===== config.mk =====
export PLATFORM = ihp-sg13g2
export DESIGN_NAME = mesm6_mem_arbiter
export DESIGN_NICKNAME = d
export VERILOG_FILES = /design/src/rtl/mesm6_mem_arbiter.sv
export SDC_FILE = /design/constraint.sdc
export NUM_CORES = 1
export LEC_CHECK = 0
export ABC_AREA = 1
export BUFFER_PORTS_ARGS = -buffer_cell sg13g2_buf_2
export CAP_MARGIN = 0
export CELL_PAD_IN_SITES_DETAIL_PLACEMENT = 2
export CELL_PAD_IN_SITES_GLOBAL_PLACEMENT = 2
export CORE_MARGIN = 18
export CORE_UTILIZATION = 35
export CTS_BUF_LIST = sg13g2_buf_8
export DETAILED_ROUTE_END_ITERATION = 6
export PLACE_DENSITY_LB_ADDON = 0.1
export SYNTH_ARGS = -nofsm -noshare
export SYNTH_HDL_FRONTEND = slang
export SYNTH_SLANG_ARGS = --single-unit

===== constraint.sdc =====
create_clock -name clk -period 1.3 [get_ports clk]
set_input_delay 0 -clock clk [delete_from_list [all_inputs] [get_ports clk]]
set_output_delay 0 -clock clk [all_outputs]
set_load 0.01 [all_outputs]

===== src/rtl/mesm6_mem_arbiter.sv =====
// Merges the MESM-6 instruction and data buses onto one single-ported word memory.
// Optional one-word instruction fetch buffer: define MESM6_ARB_IFETCH_BUF_EN.
module mesm6_mem_arbiter #(
  parameter int ADDR_W     = 15,
  parameter int DATA_W     = 48,
  parameter int DBUS_FIRST = 1
) (
  input  logic              clk,
  input  logic              reset,
  input  logic              ibus_fetch,
  input  logic [ADDR_W-1:0] ibus_addr,
  output logic [DATA_W-1:0] ibus_input,
  output logic              ibus_done,
  input  logic              dbus_read,
  input  logic              dbus_write,
  input  logic [ADDR_W-1:0] dbus_addr,
  input  logic [DATA_W-1:0] dbus_output,
  output logic [DATA_W-1:0] dbus_input,
  output logic              dbus_done,
  output logic              mem_req,
  output logic              mem_we,
  output logic [ADDR_W-1:0] mem_addr,
  output logic [DATA_W-1:0] mem_wdata,
  input  logic [DATA_W-1:0] mem_rdata,
  input  logic              mem_ready
);

  localparam logic [1:0] S_IDLE  = 2'd0;
  localparam logic [1:0] S_D_ACC = 2'd1;
  localparam logic [1:0] S_I_ACC = 2'd2;
  localparam logic [1:0] S_DONE  = 2'd3;

  logic [1:0]        r_state;
  logic              r_has_d, r_has_i;
  logic              r_pend_d, r_pend_i;
  logic              r_d_we;
  logic [ADDR_W-1:0] r_d_addr, r_i_addr;
  logic [DATA_W-1:0] r_d_wdata;

  logic w_req_d;
  logic w_hit;
  logic w_pend_i;

`ifdef MESM6_ARB_IFETCH_BUF_EN
  logic              r_buf_valid;
  logic [ADDR_W-1:0] r_buf_addr;
  logic [DATA_W-1:0] r_buf_data;
  logic              w_inval;

  // A write to the buffered word in the same set forces the fetch to memory.
  assign w_inval = dbus_write && (dbus_addr == r_buf_addr);
  assign w_hit   = r_buf_valid && ibus_fetch && (ibus_addr == r_buf_addr) && !w_inval;
`else
  assign w_hit   = 1'b0;
`endif

  assign w_req_d  = dbus_read | dbus_write;
  assign w_pend_i = ibus_fetch & ~w_hit;

  always_ff @(posedge clk or negedge reset) begin
    if (!reset) begin
      r_state    <= S_IDLE;
      r_has_d    <= 1'b0;
      r_has_i    <= 1'b0;
      r_pend_d   <= 1'b0;
      r_pend_i   <= 1'b0;
      r_d_we     <= 1'b0;
      r_d_addr   <= '0;
      r_i_addr   <= '0;
      r_d_wdata  <= '0;
      mem_req    <= 1'b0;
      mem_we     <= 1'b0;
      mem_addr   <= '0;
      mem_wdata  <= '0;
      ibus_done  <= 1'b0;
      dbus_done  <= 1'b0;
      ibus_input <= '0;
      dbus_input <= '0;
`ifdef MESM6_ARB_IFETCH_BUF_EN
      r_buf_valid <= 1'b0;
      r_buf_addr  <= '0;
      r_buf_data  <= '0;
`endif
    end else begin
      case (r_state)
        S_IDLE: begin
          r_has_d   <= w_req_d;
          r_has_i   <= ibus_fetch;
          r_pend_d  <= w_req_d;
          r_pend_i  <= w_pend_i;
          r_d_we    <= dbus_write;
          r_d_addr  <= dbus_addr;
          r_d_wdata <= dbus_output;
          r_i_addr  <= ibus_addr;
`ifdef MESM6_ARB_IFETCH_BUF_EN
          if (w_inval) r_buf_valid <= 1'b0;
          if (w_hit)   ibus_input  <= r_buf_data;
`endif
          if (w_req_d && (DBUS_FIRST != 0 || !w_pend_i)) begin
            r_state   <= S_D_ACC;
            mem_req   <= 1'b1;
            mem_we    <= dbus_write;
            mem_addr  <= dbus_addr;
            mem_wdata <= dbus_output;
          end else if (w_pend_i) begin
            r_state  <= S_I_ACC;
            mem_req  <= 1'b1;
            mem_we   <= 1'b0;
            mem_addr <= ibus_addr;
          end else if (ibus_fetch) begin
            r_state   <= S_DONE;
            ibus_done <= 1'b1;
          end
        end

        S_D_ACC: begin
          if (mem_ready) begin
            r_pend_d <= 1'b0;
            if (!r_d_we) dbus_input <= mem_rdata;
            if (r_pend_i) begin
              r_state  <= S_I_ACC;
              mem_we   <= 1'b0;
              mem_addr <= r_i_addr;
            end else begin
              r_state   <= S_DONE;
              mem_req   <= 1'b0;
              mem_we    <= 1'b0;
              ibus_done <= r_has_i;
              dbus_done <= r_has_d;
            end
          end
        end

        S_I_ACC: begin
          if (mem_ready) begin
            r_pend_i   <= 1'b0;
            ibus_input <= mem_rdata;
`ifdef MESM6_ARB_IFETCH_BUF_EN
            // A write to this word still queued behind the fetch would leave the buffer stale.
            r_buf_valid <= !(r_pend_d && r_d_we && (r_d_addr == r_i_addr));
            r_buf_addr  <= r_i_addr;
            r_buf_data  <= mem_rdata;
`endif
            if (r_pend_d) begin
              r_state   <= S_D_ACC;
              mem_we    <= r_d_we;
              mem_addr  <= r_d_addr;
              mem_wdata <= r_d_wdata;
            end else begin
              r_state   <= S_DONE;
              mem_req   <= 1'b0;
              mem_we    <= 1'b0;
              ibus_done <= r_has_i;
              dbus_done <= r_has_d;
            end
          end
        end

        default: begin
          ibus_done <= 1'b0;
          dbus_done <= 1'b0;
          r_state   <= S_IDLE;
        end
      endcase
    end
  end

endmodule


==> results of run 1 <==
## power groups by stage
| stage | sequential [mW] | clock [mW] | combinational, mW |
|---|---|---|---|
| 2_1_floorplan | 16.8 | 0 | 5.18 |
| 3_3_place_gp | 16.6 | 0 | 9.09 |
| 3_5_place_dp | 16.7 | 0 | 9.45 |
| 4_1_cts | 16.6 | 4.38 | 9.73 |
| 5_1_grt | 16.9 | 4.69 | 11.0 |
| 6_report | 16.6 | 4.30 | 9.77 |
## sequential cells by signal, indices dropped and copies added (netlist names)
signal,flops
dbus_input,48
r_d_wdata,48
r_has_i,1
mem_we,1
mem_wdata,48
dbus_done,1
r_pend_d,1
r_has_d,1
r_d_we,1
mem_req,1
r_pend_i,1
r_state,2
r_d_addr,15
mem_addr,15
ibus_input,48
ibus_done,1
r_i_addr,15
## layout make-up
class                   count  area, um2  share of cell area (%)
clock buffers              41        967                    3.63
flip-flops and latches    248      12200                    45.7
repair buffers            608       6450                    24.2
inverters                 183       1010                    3.81
multi-input cells         739       6030                    22.6
## routing by layer
| layer | GRT usage [%] | routed length [um] |
|---|---|---|
| Metal5 | 0 | 0 |
| Metal4 | 0 | 218 |
| Metal3 | 14.2 | 22900 |
| Metal2 | 23.3 | 30500 |
## timing repair
action                     CTS  global route
hold endpoints to repair   207             0
pin swaps                    0             2
setup buffers                0             4
setup endpoints to repair   18           100
hold buffers               128             0
gates resized for setup      2            21
gates cloned                 0             0
## metrics by stage
step	instance area (um2)	worst slack (ns)
2_1_floorplan	20200	0.343
3_3_place_gp	23400	0.0297
3_5_place_dp	23500	-0.0307
4_1_cts	26500	0.00223
5_1_grt	26600	0.00266
6_report	26600	0.103
## how the worst min path moves through the flow
| stage | start | endpoint | slack [ns] | depth (start not counted) |
|---|---|---|---|---|
| final | mem_ready | r_pend_d | 0.03 | 4 |
| after detailed placement | dbus_output[13] | r_d_wdata[13] | 0.19 | 3 |
| after global routing | mem_ready | r_pend_d | 0.006 | 4 |
| after CTS | mem_ready | r_pend_d | 0.005 | 4 |
| after floorplan | reset | dbus_done | 0.1 | 0 |
| after global placement | dbus_output[8] | r_d_wdata[8] | 0.19 | 3 |
## critical path, stage by stage (launching register included)
cell      delay (ns)
dfrbpq_2        0.24
inv_4           0.05
nand2_2         0.05
inv_1           0.06
nand3_1         0.05
buf_4           0.11
buf_2           0.14
buf_1           0.19
nand2_1         0.11
o21ai_1         0.05
## cells in the mapped netlist, drive strengths merged
library cell	instances	share of area, %
o21ai	151	6.8
nand2b	1	0.045
a22oi	1	0.054
nor3	1	0.045
a21oi	142	6.4
nand3	24	1.1
nand2	259	9.4
dfrbpq	248	60
nand3b	1	0.063
xnor2	1	0.072
nor2	139	5.1
inv	183	5.0
nor2b	19	0.87
buf	76	4.9
## logic make-up (layout without fill, tap and decap cells)
group           after synthesis  count (layout)  share of synthesized area, %
compound gates              294             294                          13.2
xor+xnor                      1               1                        0.0720
flops                       248             248                          60.2
buf+inv                     259             832                          9.89
simple gates                444             444                          16.6
==> results.json, run 1 <==
{
  "worstSetupStartpoint": "r_state[1]",
  "routed_via_density": 5.43,
  "cts_made_buffers": 40,
  "initial_antenna_violation_count": 0,
  "grt_setup_unrepaired": "no",
  "endpoint_class_of_the_critical_path": "flip-flop",
  "syn-num-nets": 1378,
  "timing.max_slew.rel_slack_pct": 90.1,
  "post_route_cells_drive_above_1_share_pct": 22.9,
  "max-cap-violations": 0,
  "synthCells": 1246,
  "cellPowerDensity_mw_per_mm2": 1150,
  "final-setup-viol-count": 0,
  "timing.clock.skew_ns": 0.00728,
  "routabilityCongestion": 0.575,
  "portBuffers": 294,
  "run_status": "finished clean",
  "synth_cell_type_count": 23,
  "total_leakage_power_nw": 2040,
  "syn_area_mm2": 0.0202,
  "postSynthAreaPerCell_um2": 16.2,
  "n_fill_cell": 3680,
  "tightest_slew_ns": 0.249,
  "antenna_cells_inserted": 0,
  "first_global_vias": 11300,
  "final_nets": 1952,
  "cts_tree": "built",
  "p_total_mw": 30.7,
  "cts.sinks": 248,
  "fin_setup_tns_ns": 0,
  "final_common_cell": "buf_2",
  "largest_fanout_on_the_critical_path": 8,
  "globalRouteOverflowTotal": 0,
  "core_mm2": 0.0570,
  "final.period_utilization_pct": 92.1,
  "dieHeight_um": 276,
  "internal_power_mw": 21.9,
  "rrSetupSlack_ns": 0.10,
  "grt_start_max_net_pins": 9,
  "most-common-layout-cells": "buf_2, nand2_1, dfrbpq_1",
  "post_drt_wl_per_cell_um": 29.5,
  "ir_drop_mv": 22.3,
  "drtPass1Iterations": 6,
  "worstHoldPathType": "in -> reg",
  "synth_seq_area_share_pct": 60.2,
  "instances_no_fill": 1819,
  "floorplan.rows": 63,
  "critical_path_start_type": "flip-flop",
  "crit-reg2reg-capture": "dbus_input[44]",
  "initial_core_util_pct": 35.4,
  "timing_worst_setup_path_type": "reg -> reg",
  "final_core_util_pct": 46.6,
  "finalWirelength_mm": 53.6,
  "max_fanout_violation_count": 0,
  "htree_levels": 3,
  "period_needed_ns": 1.20,
  "synthesis.yosys.warnings": 1,
  "clockBufferDepth": 3,
  "fp.dieArea_mm2": 0.0762,
  "ys_seq_elements": 248,
  "seq_power_share_pct": 54.1,
  "switching_share_pct": 28.6,
  "drc_errors": 0,
  "tap_cells": 0,
  "total_switching_power_mw": 8.78,
  "place_inst": 1646,
  "grt_first_pass_wirelength_mm": 82.1,
  "clock_latency_ns": 0.28,
  "timing.final.max_slew_violations": 0,
  "dr.first_iter.drc_count": 420,
  "synthToLayoutAreaGrowth_pct": 31.9,
  "crit_required_ns": 1.45,
  "fmax_mhz": 836,
  "hpwlAfterDp_mm": 40.9,
  "critical_path_arrival_ns": 1.34,
  "worst_setup_path_endpoint": "dbus_input[44]",
  "power.clock.fraction_pct": 14.0,
  "comb_power_share_pct": 31.8,
  "worstReg2RegStart": "r_state[1]",
  "root_buffer": "buf_8",
  "io_pins": 295,
  "reg_clk_slew_reported_paths_ns": 0.04,
  "fin_worst_hold_slack_ns": 0.0286,
  "final_hold_viol_count": 0,
  "route.vias.total": 9869,
  "postRouteAntennaNets": 0,
  "die_width_um": 276,
  "global_route_usage_over_all_layers_pct": 9.13,
  "reg2regPathDepth": 9
}
(Power assumes the default switching activity.)
==> inputs of run 2 (changes only) <==
--- a/config.mk
+++ b/config.mk
@@ -10,6 +10,7 @@
 export CAP_MARGIN = 0
 export CELL_PAD_IN_SITES_DETAIL_PLACEMENT = 2
 export CELL_PAD_IN_SITES_GLOBAL_PLACEMENT = 2
+export CORE_ASPECT_RATIO = 0.7
 export CORE_MARGIN = 18
 export CORE_UTILIZATION = 35
 export CTS_BUF_LIST = sg13g2_buf_8
==> results.json, run 2 (synthesis gave the netlist of run 1 again) <==
{
  "run_status": "finished clean",
  "postRouteAntennaNets": 0,
  "htree_levels": 3,
  "core_mm2": 0.0563,
  "timing.clock.skew_ns": 0.0102,
  "clock_latency_ns": 0.28,
  "final_common_cell": "buf_2",
  "floorplan.rows": 52,
  "detailroute.wirelength.metal3_mm": 22.8,
  "ir_drop_mv": 28.5,
  "placement.cell_area_mm2": 0.0235,
  "grt_start_max_net_pins": 9,
  "route.vias.total": 9848,
  "final_design_area_no_fill_mm2": 0.0267,
  "globalRouteOverflowTotal": 0,
  "antenna_cells_inserted": 0,
  "cpPeakStageDelay_ns": 0.23,
  "tightest_slew_ns": 0.244,
  "critical_path_arrival_ns": 1.36,
  "final-setup-viol-count": 0,
  "timing.max_slew.rel_slack_pct": 90.3,
  "routabilityCongestion": 0.579,
  "root_buffer": "buf_8",
  "total_leakage_power_nw": 1990,
  "global_route_usage_over_all_layers_pct": 9.28,
  "finalWirelength_mm": 54.5,
  "worst-path-buf-inv": 3,
  "largest_fanout_on_the_critical_path": 8,
  "routed_via_density": 5.46,
  "hpwlAfterDp_mm": 42.0,
  "first_global_vias": 11300,
  "rrSetupSlack_ns": 0.10,
  "place_inst": 1631,
  "reg2regPathDepth": 8,
  "dr.first_iter.drc_count": 403,
  "critical_path_start_type": "flip-flop",
  "post_drt_wl_per_cell_um": 30.2,
  "crit_required_ns": 1.46,
  "worstPathCellList": "nor2_2, buf_8, nand3b_1, nand3_1, buf_8, buf_4, nand2_1, nand2_1",
  "portBuffers": 294,
  "metal2_length_mm": 31.5,
  "timing_worst_setup_path_type": "reg -> reg",
  "cellPowerDensity_mw_per_mm2": 1150,
  "period_needed_ns": 1.20,
  "initial_core_util_pct": 35.8,
  "instances_no_fill": 1805,
  "die_width_um": 323,
  "seqCellArea_mm2": 0.0122,
  "final_hold_viol_count": 0,
  "dieHeight_um": 237,
  "max_fanout_violation_count": 0,
  "worst_setup_path_endpoint": "mem_addr[3]",
  "dr_wl_metal4_um": 123,
  "endpoint_class_of_the_critical_path": "flip-flop",
  "reg_clk_slew_reported_paths_ns": 0.04,
  "clockBufferDepth": 3,
  "worstReg2RegStart": "r_state[0]",
  "grt_first_pass_wirelength_mm": 82.6,
  "final_nets": 1938,
  "worst_path_dominant_cell_family": "simple AND/OR/NAND/NOR gates",
  "multiInputGateArea_mm2": 0.00603,
  "cts.sinks": 248,
  "timing.final.max_slew_violations": 0,
  "worstSetupStartpoint": "r_state[0]",
  "fmax_mhz": 834,
  "drc_errors": 0,
  "synthToLayoutAreaGrowth_pct": 32.3,
  "worst-path-stages": 8,
  "io_pins": 295,
  "crit-reg2reg-capture": "mem_addr[3]",
  "fp.dieArea_mm2": 0.0765,
  "critical-path-slowest-cell": "dfrbpq_2",
  "drtPass1Iterations": 4,
  "most-common-layout-cells": "buf_2, nand2_1, dfrbpq_1",
  "post_route_cells_drive_above_1_share_pct": 23.7,
  "n_fill_cell": 3669,
  "initial_antenna_violation_count": 0,
  "worstHoldPathType": "in -> reg",
  "cts_made_buffers": 40,
  "max-cap-violations": 0,
  "cts_tree": "built",
  "tap_cells": 0,
  "final.period_utilization_pct": 92.2
}
==> run 2: layer usage <==
metal	up-vias	part of all wire, %	global-route usage (%)
Metal1	5207	-	-
Metal2	4602	58	23.8
Metal3	39	42	14.3
Metal4	0	0.23	0
Metal5	-	0	0
==> run 2: tightest hold or removal path, stage by stage <==
cell and delay [ns]:
buf_2 0.06, nor2_2 0.08, nand2_2 0.06, nand3_1 0.08
nand2_1 0.05
==> run 2: area by class of cell <==
cell class / count / share of cell area (%)
inverter: 183 / 3.80
clock buffer: 41 / 3.62
sequential: 248 / 45.5
multi-input combinational: 739 / 22.6
timing repair buffer: 594 / 24.5
==> run 2: report_power, final <==
| group | internal (mW) | switching, mW |
|---|---|---|
| Clock | 2.33 | 1.94 |
| Combinational | 4.25 | 5.58 |
| Sequential | 15.4 | 1.30 |
| Total | 21.9 | 8.82 |
==> run 2: how the worst min path moves through the flow <==
stage / depth (start not counted) / endpoint / slack [ns] / start
after detailed placement: 3 / r_d_wdata[33] / 0.19 / dbus_output[33]
after global placement: 3 / r_d_wdata[10] / 0.18 / dbus_output[10]
after floorplan: 0 / dbus_done / 0.1 / reset
after CTS: 5 / r_state[0] / 0.08 / dbus_read
after global routing: 5 / r_state[0] / 0.09 / dbus_read
final: 5 / r_state[0] / 0.11 / dbus_read
==> run 2: what timing repair did <==
action	CTS	global route
endpoints found under the setup margin	0	98
setup buffers	0	3
gates resized for setup	0	13
hold endpoints to repair	214	0
hold buffers	130	0
==> run 2: per-stage QoR <==
stage	power [mW]	setup WS, ns	TNS [ns]	utilization, %	hold WS, ns
floorplan	22.0	0.343	0	-	0.0970
CTS	30.9	0.0122	0	47.3	0.0829
finish	30.8	0.101	0	47.4	0.108
global placement	25.9	0.0961	0	41.8	0.185
detailed placement	26.4	0.0278	0	41.8	0.192
global route	32.7	-0.00553	-0.00553	47.4	0.0909
==> inputs of run 3 (changes only) <==
--- a/config.mk
+++ b/config.mk
@@ -5,14 +5,13 @@
 export SDC_FILE = /design/constraint.sdc
 export NUM_CORES = 1
 export LEC_CHECK = 0
-export ABC_AREA = 1
 export BUFFER_PORTS_ARGS = -buffer_cell sg13g2_buf_2
 export CAP_MARGIN = 0
 export CELL_PAD_IN_SITES_DETAIL_PLACEMENT = 2
 export CELL_PAD_IN_SITES_GLOBAL_PLACEMENT = 2
 export CORE_ASPECT_RATIO = 0.7
 export CORE_MARGIN = 18
-export CORE_UTILIZATION = 35
+export CORE_UTILIZATION = 39
 export CTS_BUF_LIST = sg13g2_buf_8
 export DETAILED_ROUTE_END_ITERATION = 6
 export PLACE_DENSITY_LB_ADDON = 0.1
==> results.json, run 3 <==
{
  "total_leakage_power_nw": 1610,
  "reg2regPathDepth": 6,
  "synth_seq_area_share_pct": 63.2,
  "portBuffers": 294,
  "timing_worst_setup_path_type": "reg -> reg",
  "crit_required_ns": 1.46,
  "ir_drop_mv": 12.4,
  "routabilityCongestion": 0.509,
  "timing.final.max_slew_violations": 0,
  "synth_most_common_cell": "mux2_1",
  "instances_no_fill": 1256,
  "yosysTopAreaCell": "dfrbpq_1",
  "dieHeight_um": 222,
  "fmax_mhz": 831,
  "n_fill_cell": 2670,
  "critical_path_start_type": "flip-flop",
  "io_pins": 295,
  "grt_first_pass_wirelength_mm": 67.7,
  "tap_cells": 0,
  "cts_tree": "built",
  "drc_errors": 0,
  "hp-start": "mem_ready",
  "final.period_utilization_pct": 92.5,
  "timing.clock.skew_ns": 0.00874,
  "grt_start_max_net_pins": 9,
  "finalWirelength_mm": 45.8,
  "cell_count_of_the_worst_hold_path": 3,
  "final-setup-viol-count": 0,
  "die_width_um": 301,
  "critical_path_arrival_ns": 1.36,
  "timing.max_slew.rel_slack_pct": 89.0,
  "most-common-layout-cells": "buf_2, mux2_1, dfrbpq_1",
  "worstReg2RegStart": "r_state[0]",
  "syn_area_mm2": 0.0192,
  "core_mm2": 0.0481,
  "worst_slack_ns": 0.0971,
  "globalRouteOverflowTotal": 0,
  "period_needed_ns": 1.20,
  "post_drt_wl_per_cell_um": 36.4,
  "final_hold_viol_count": 0,
  "ys_seq_elements": 248,
  "endpoint_class_of_the_critical_path": "flip-flop",
  "dr.first_iter.drc_count": 270,
  "rrSetupSlack_ns": 0.1,
  "multiInputGateArea_mm2": 0.00630,
  "postSynthAreaPerCell_um2": 27.0,
  "drtPass1Iterations": 4,
  "grt_setup_unrepaired": "no",
  "final_common_cell": "buf_2",
  "postRouteAntennaNets": 0,
  "root_buffer": "buf_8",
  "clockBufferDepth": 3,
  "synth_ff_type": "dfrbpq_1",
  "pre_cts_slack_ns": 0.0692,
  "crit-reg2reg-capture": "dbus_input[28]",
  "synthCells": 712,
  "syn-num-nets": 844,
  "area_share_of_the_largest_cell_type_after_synthesis_pct": 63.2,
  "synth_cell_type_count": 25,
  "fp.dieArea_mm2": 0.0669,
  "first_global_vias": 8725,
  "tightest_slew_ns": 0.276,
  "post_route_cells_drive_above_1_share_pct": 32.6,
  "final_nets": 1389,
  "floorplan.rows": 48,
  "initial_core_util_pct": 40.0,
  "seqCellArea_mm2": 0.0122,
  "max_fanout_violation_count": 0,
  "synthToLayoutAreaGrowth_pct": 33.0,
  "largest_fanout_on_the_critical_path": 7,
  "yosys-top-cells-count": "mux2_1, dfrbpq_1, inv_1",
  "synth_area_leaders": "dfrbpq_1, mux2_1, o21ai_1",
  "run_status": "finished clean",
  "route.vias.total": 7416,
  "reg_clk_slew_reported_paths_ns": 0.04,
  "cts.sinks": 248,
  "timing.hold.worst_endpoint": "r_state[0]",
  "place_inst": 1086,
  "clock_latency_ns": 0.28,
  "synthesis.yosys.warnings": 1,
  "fin_setup_tns_ns": 0,
  "worstHoldPathType": "in -> reg",
  "global_route_usage_over_all_layers_pct": 8.80,
  "antenna_cells_inserted": 0,
  "cts_made_buffers": 40,
  "cellPowerDensity_mw_per_mm2": 1220,
  "initial_antenna_violation_count": 0,
  "fin_worst_hold_slack_ns": 0.0200,
  "routed_via_density": 5.90,
  "hpwlAfterDp_mm": 34.9,
  "htree_levels": 3,
  "max-cap-violations": 0
}
-- run 3: worst max-delay path, cell delays in order, from the launching register on --
cell and delay (ns):
dfrbpq_1 0.25, buf_2 0.15, nor2b_1 0.11, nand2b_1 0.12
buf_1 0.14, buf_2 0.15, mux2_1 0.15
-- run 3: cell type report --
cell class	count	area share [%]
clock buffer	41	3.78
inverter	33	0.702
multi-input combinational	384	24.6
sequential	248	47.5
timing repair buffer	550	23.4
-- run 3: worst max-delay path by stage --
stage / start / slack (ns) / cells past startpoint / end
2_1_floorplan: r_state[0] / 0.26 / 7 / mem_addr[10]
3_3_place_gp: r_state[1] / 0.12 / 7 / mem_addr[12]
3_5_place_dp: r_state[1] / 0.07 / 7 / mem_addr[11]
4_1_cts: r_state[1] / 0.07 / 7 / mem_addr[4]
5_1_grt: r_state[0] / 0.01 / 6 / dbus_input[28]
6_report: r_state[0] / 0.1 / 6 / dbus_input[28]
-- run 3: timing repair --
action / in CTS / in global routing
gates resized for setup: 0 / 3
endpoints found under the setup margin: 0 / 42
setup buffers: 0 / 0
hold endpoints to repair: 209 / 0
hold buffers: 129 / 0
-- run 3: power by group --
group	total (mW)	switching, mW	internal, mW
Combinational	9.80	4.02	5.78
Sequential	17.1	1.39	15.7
Clock	4.26	1.93	2.33
Total	31.1	7.34	23.8
-- run 3: layer usage --
| layer | track usage [%] | wire, um | share of wire, % |
|---|---|---|---|
| Metal2 | 21.2 | 24800 | 54 |
| Metal5 | 0 | 0 | 0 |
| Metal3 | 14.6 | 20800 | 45 |
| Metal4 | 0.0776 | 188 | 0.41 |
-- run 3: metrics by stage --
stage / instance area (um2) / util (%) / total power, mW
after floorplan: 19200 / - / 22.8
after global placement: 22500 / 46.8 / 26.6
after global routing: 25600 / 53.2 / 32.6
after detailed placement: 22500 / 46.8 / 26.8
final: 25600 / 53.2 / 31.1
after CTS: 25600 / 53.2 / 31.3
-- run 3: logic make-up (layout without fill, tap and decap cells) --
family,Yosys count,after routing,share of synthesized area [%]
AOI/OAI and AO/OA,50,50,2.66
buffers and inverters,80,624,4.08
DFF,248,248,63.2
muxes,304,304,28.7
and+or+nand+nor,30,30,1.42
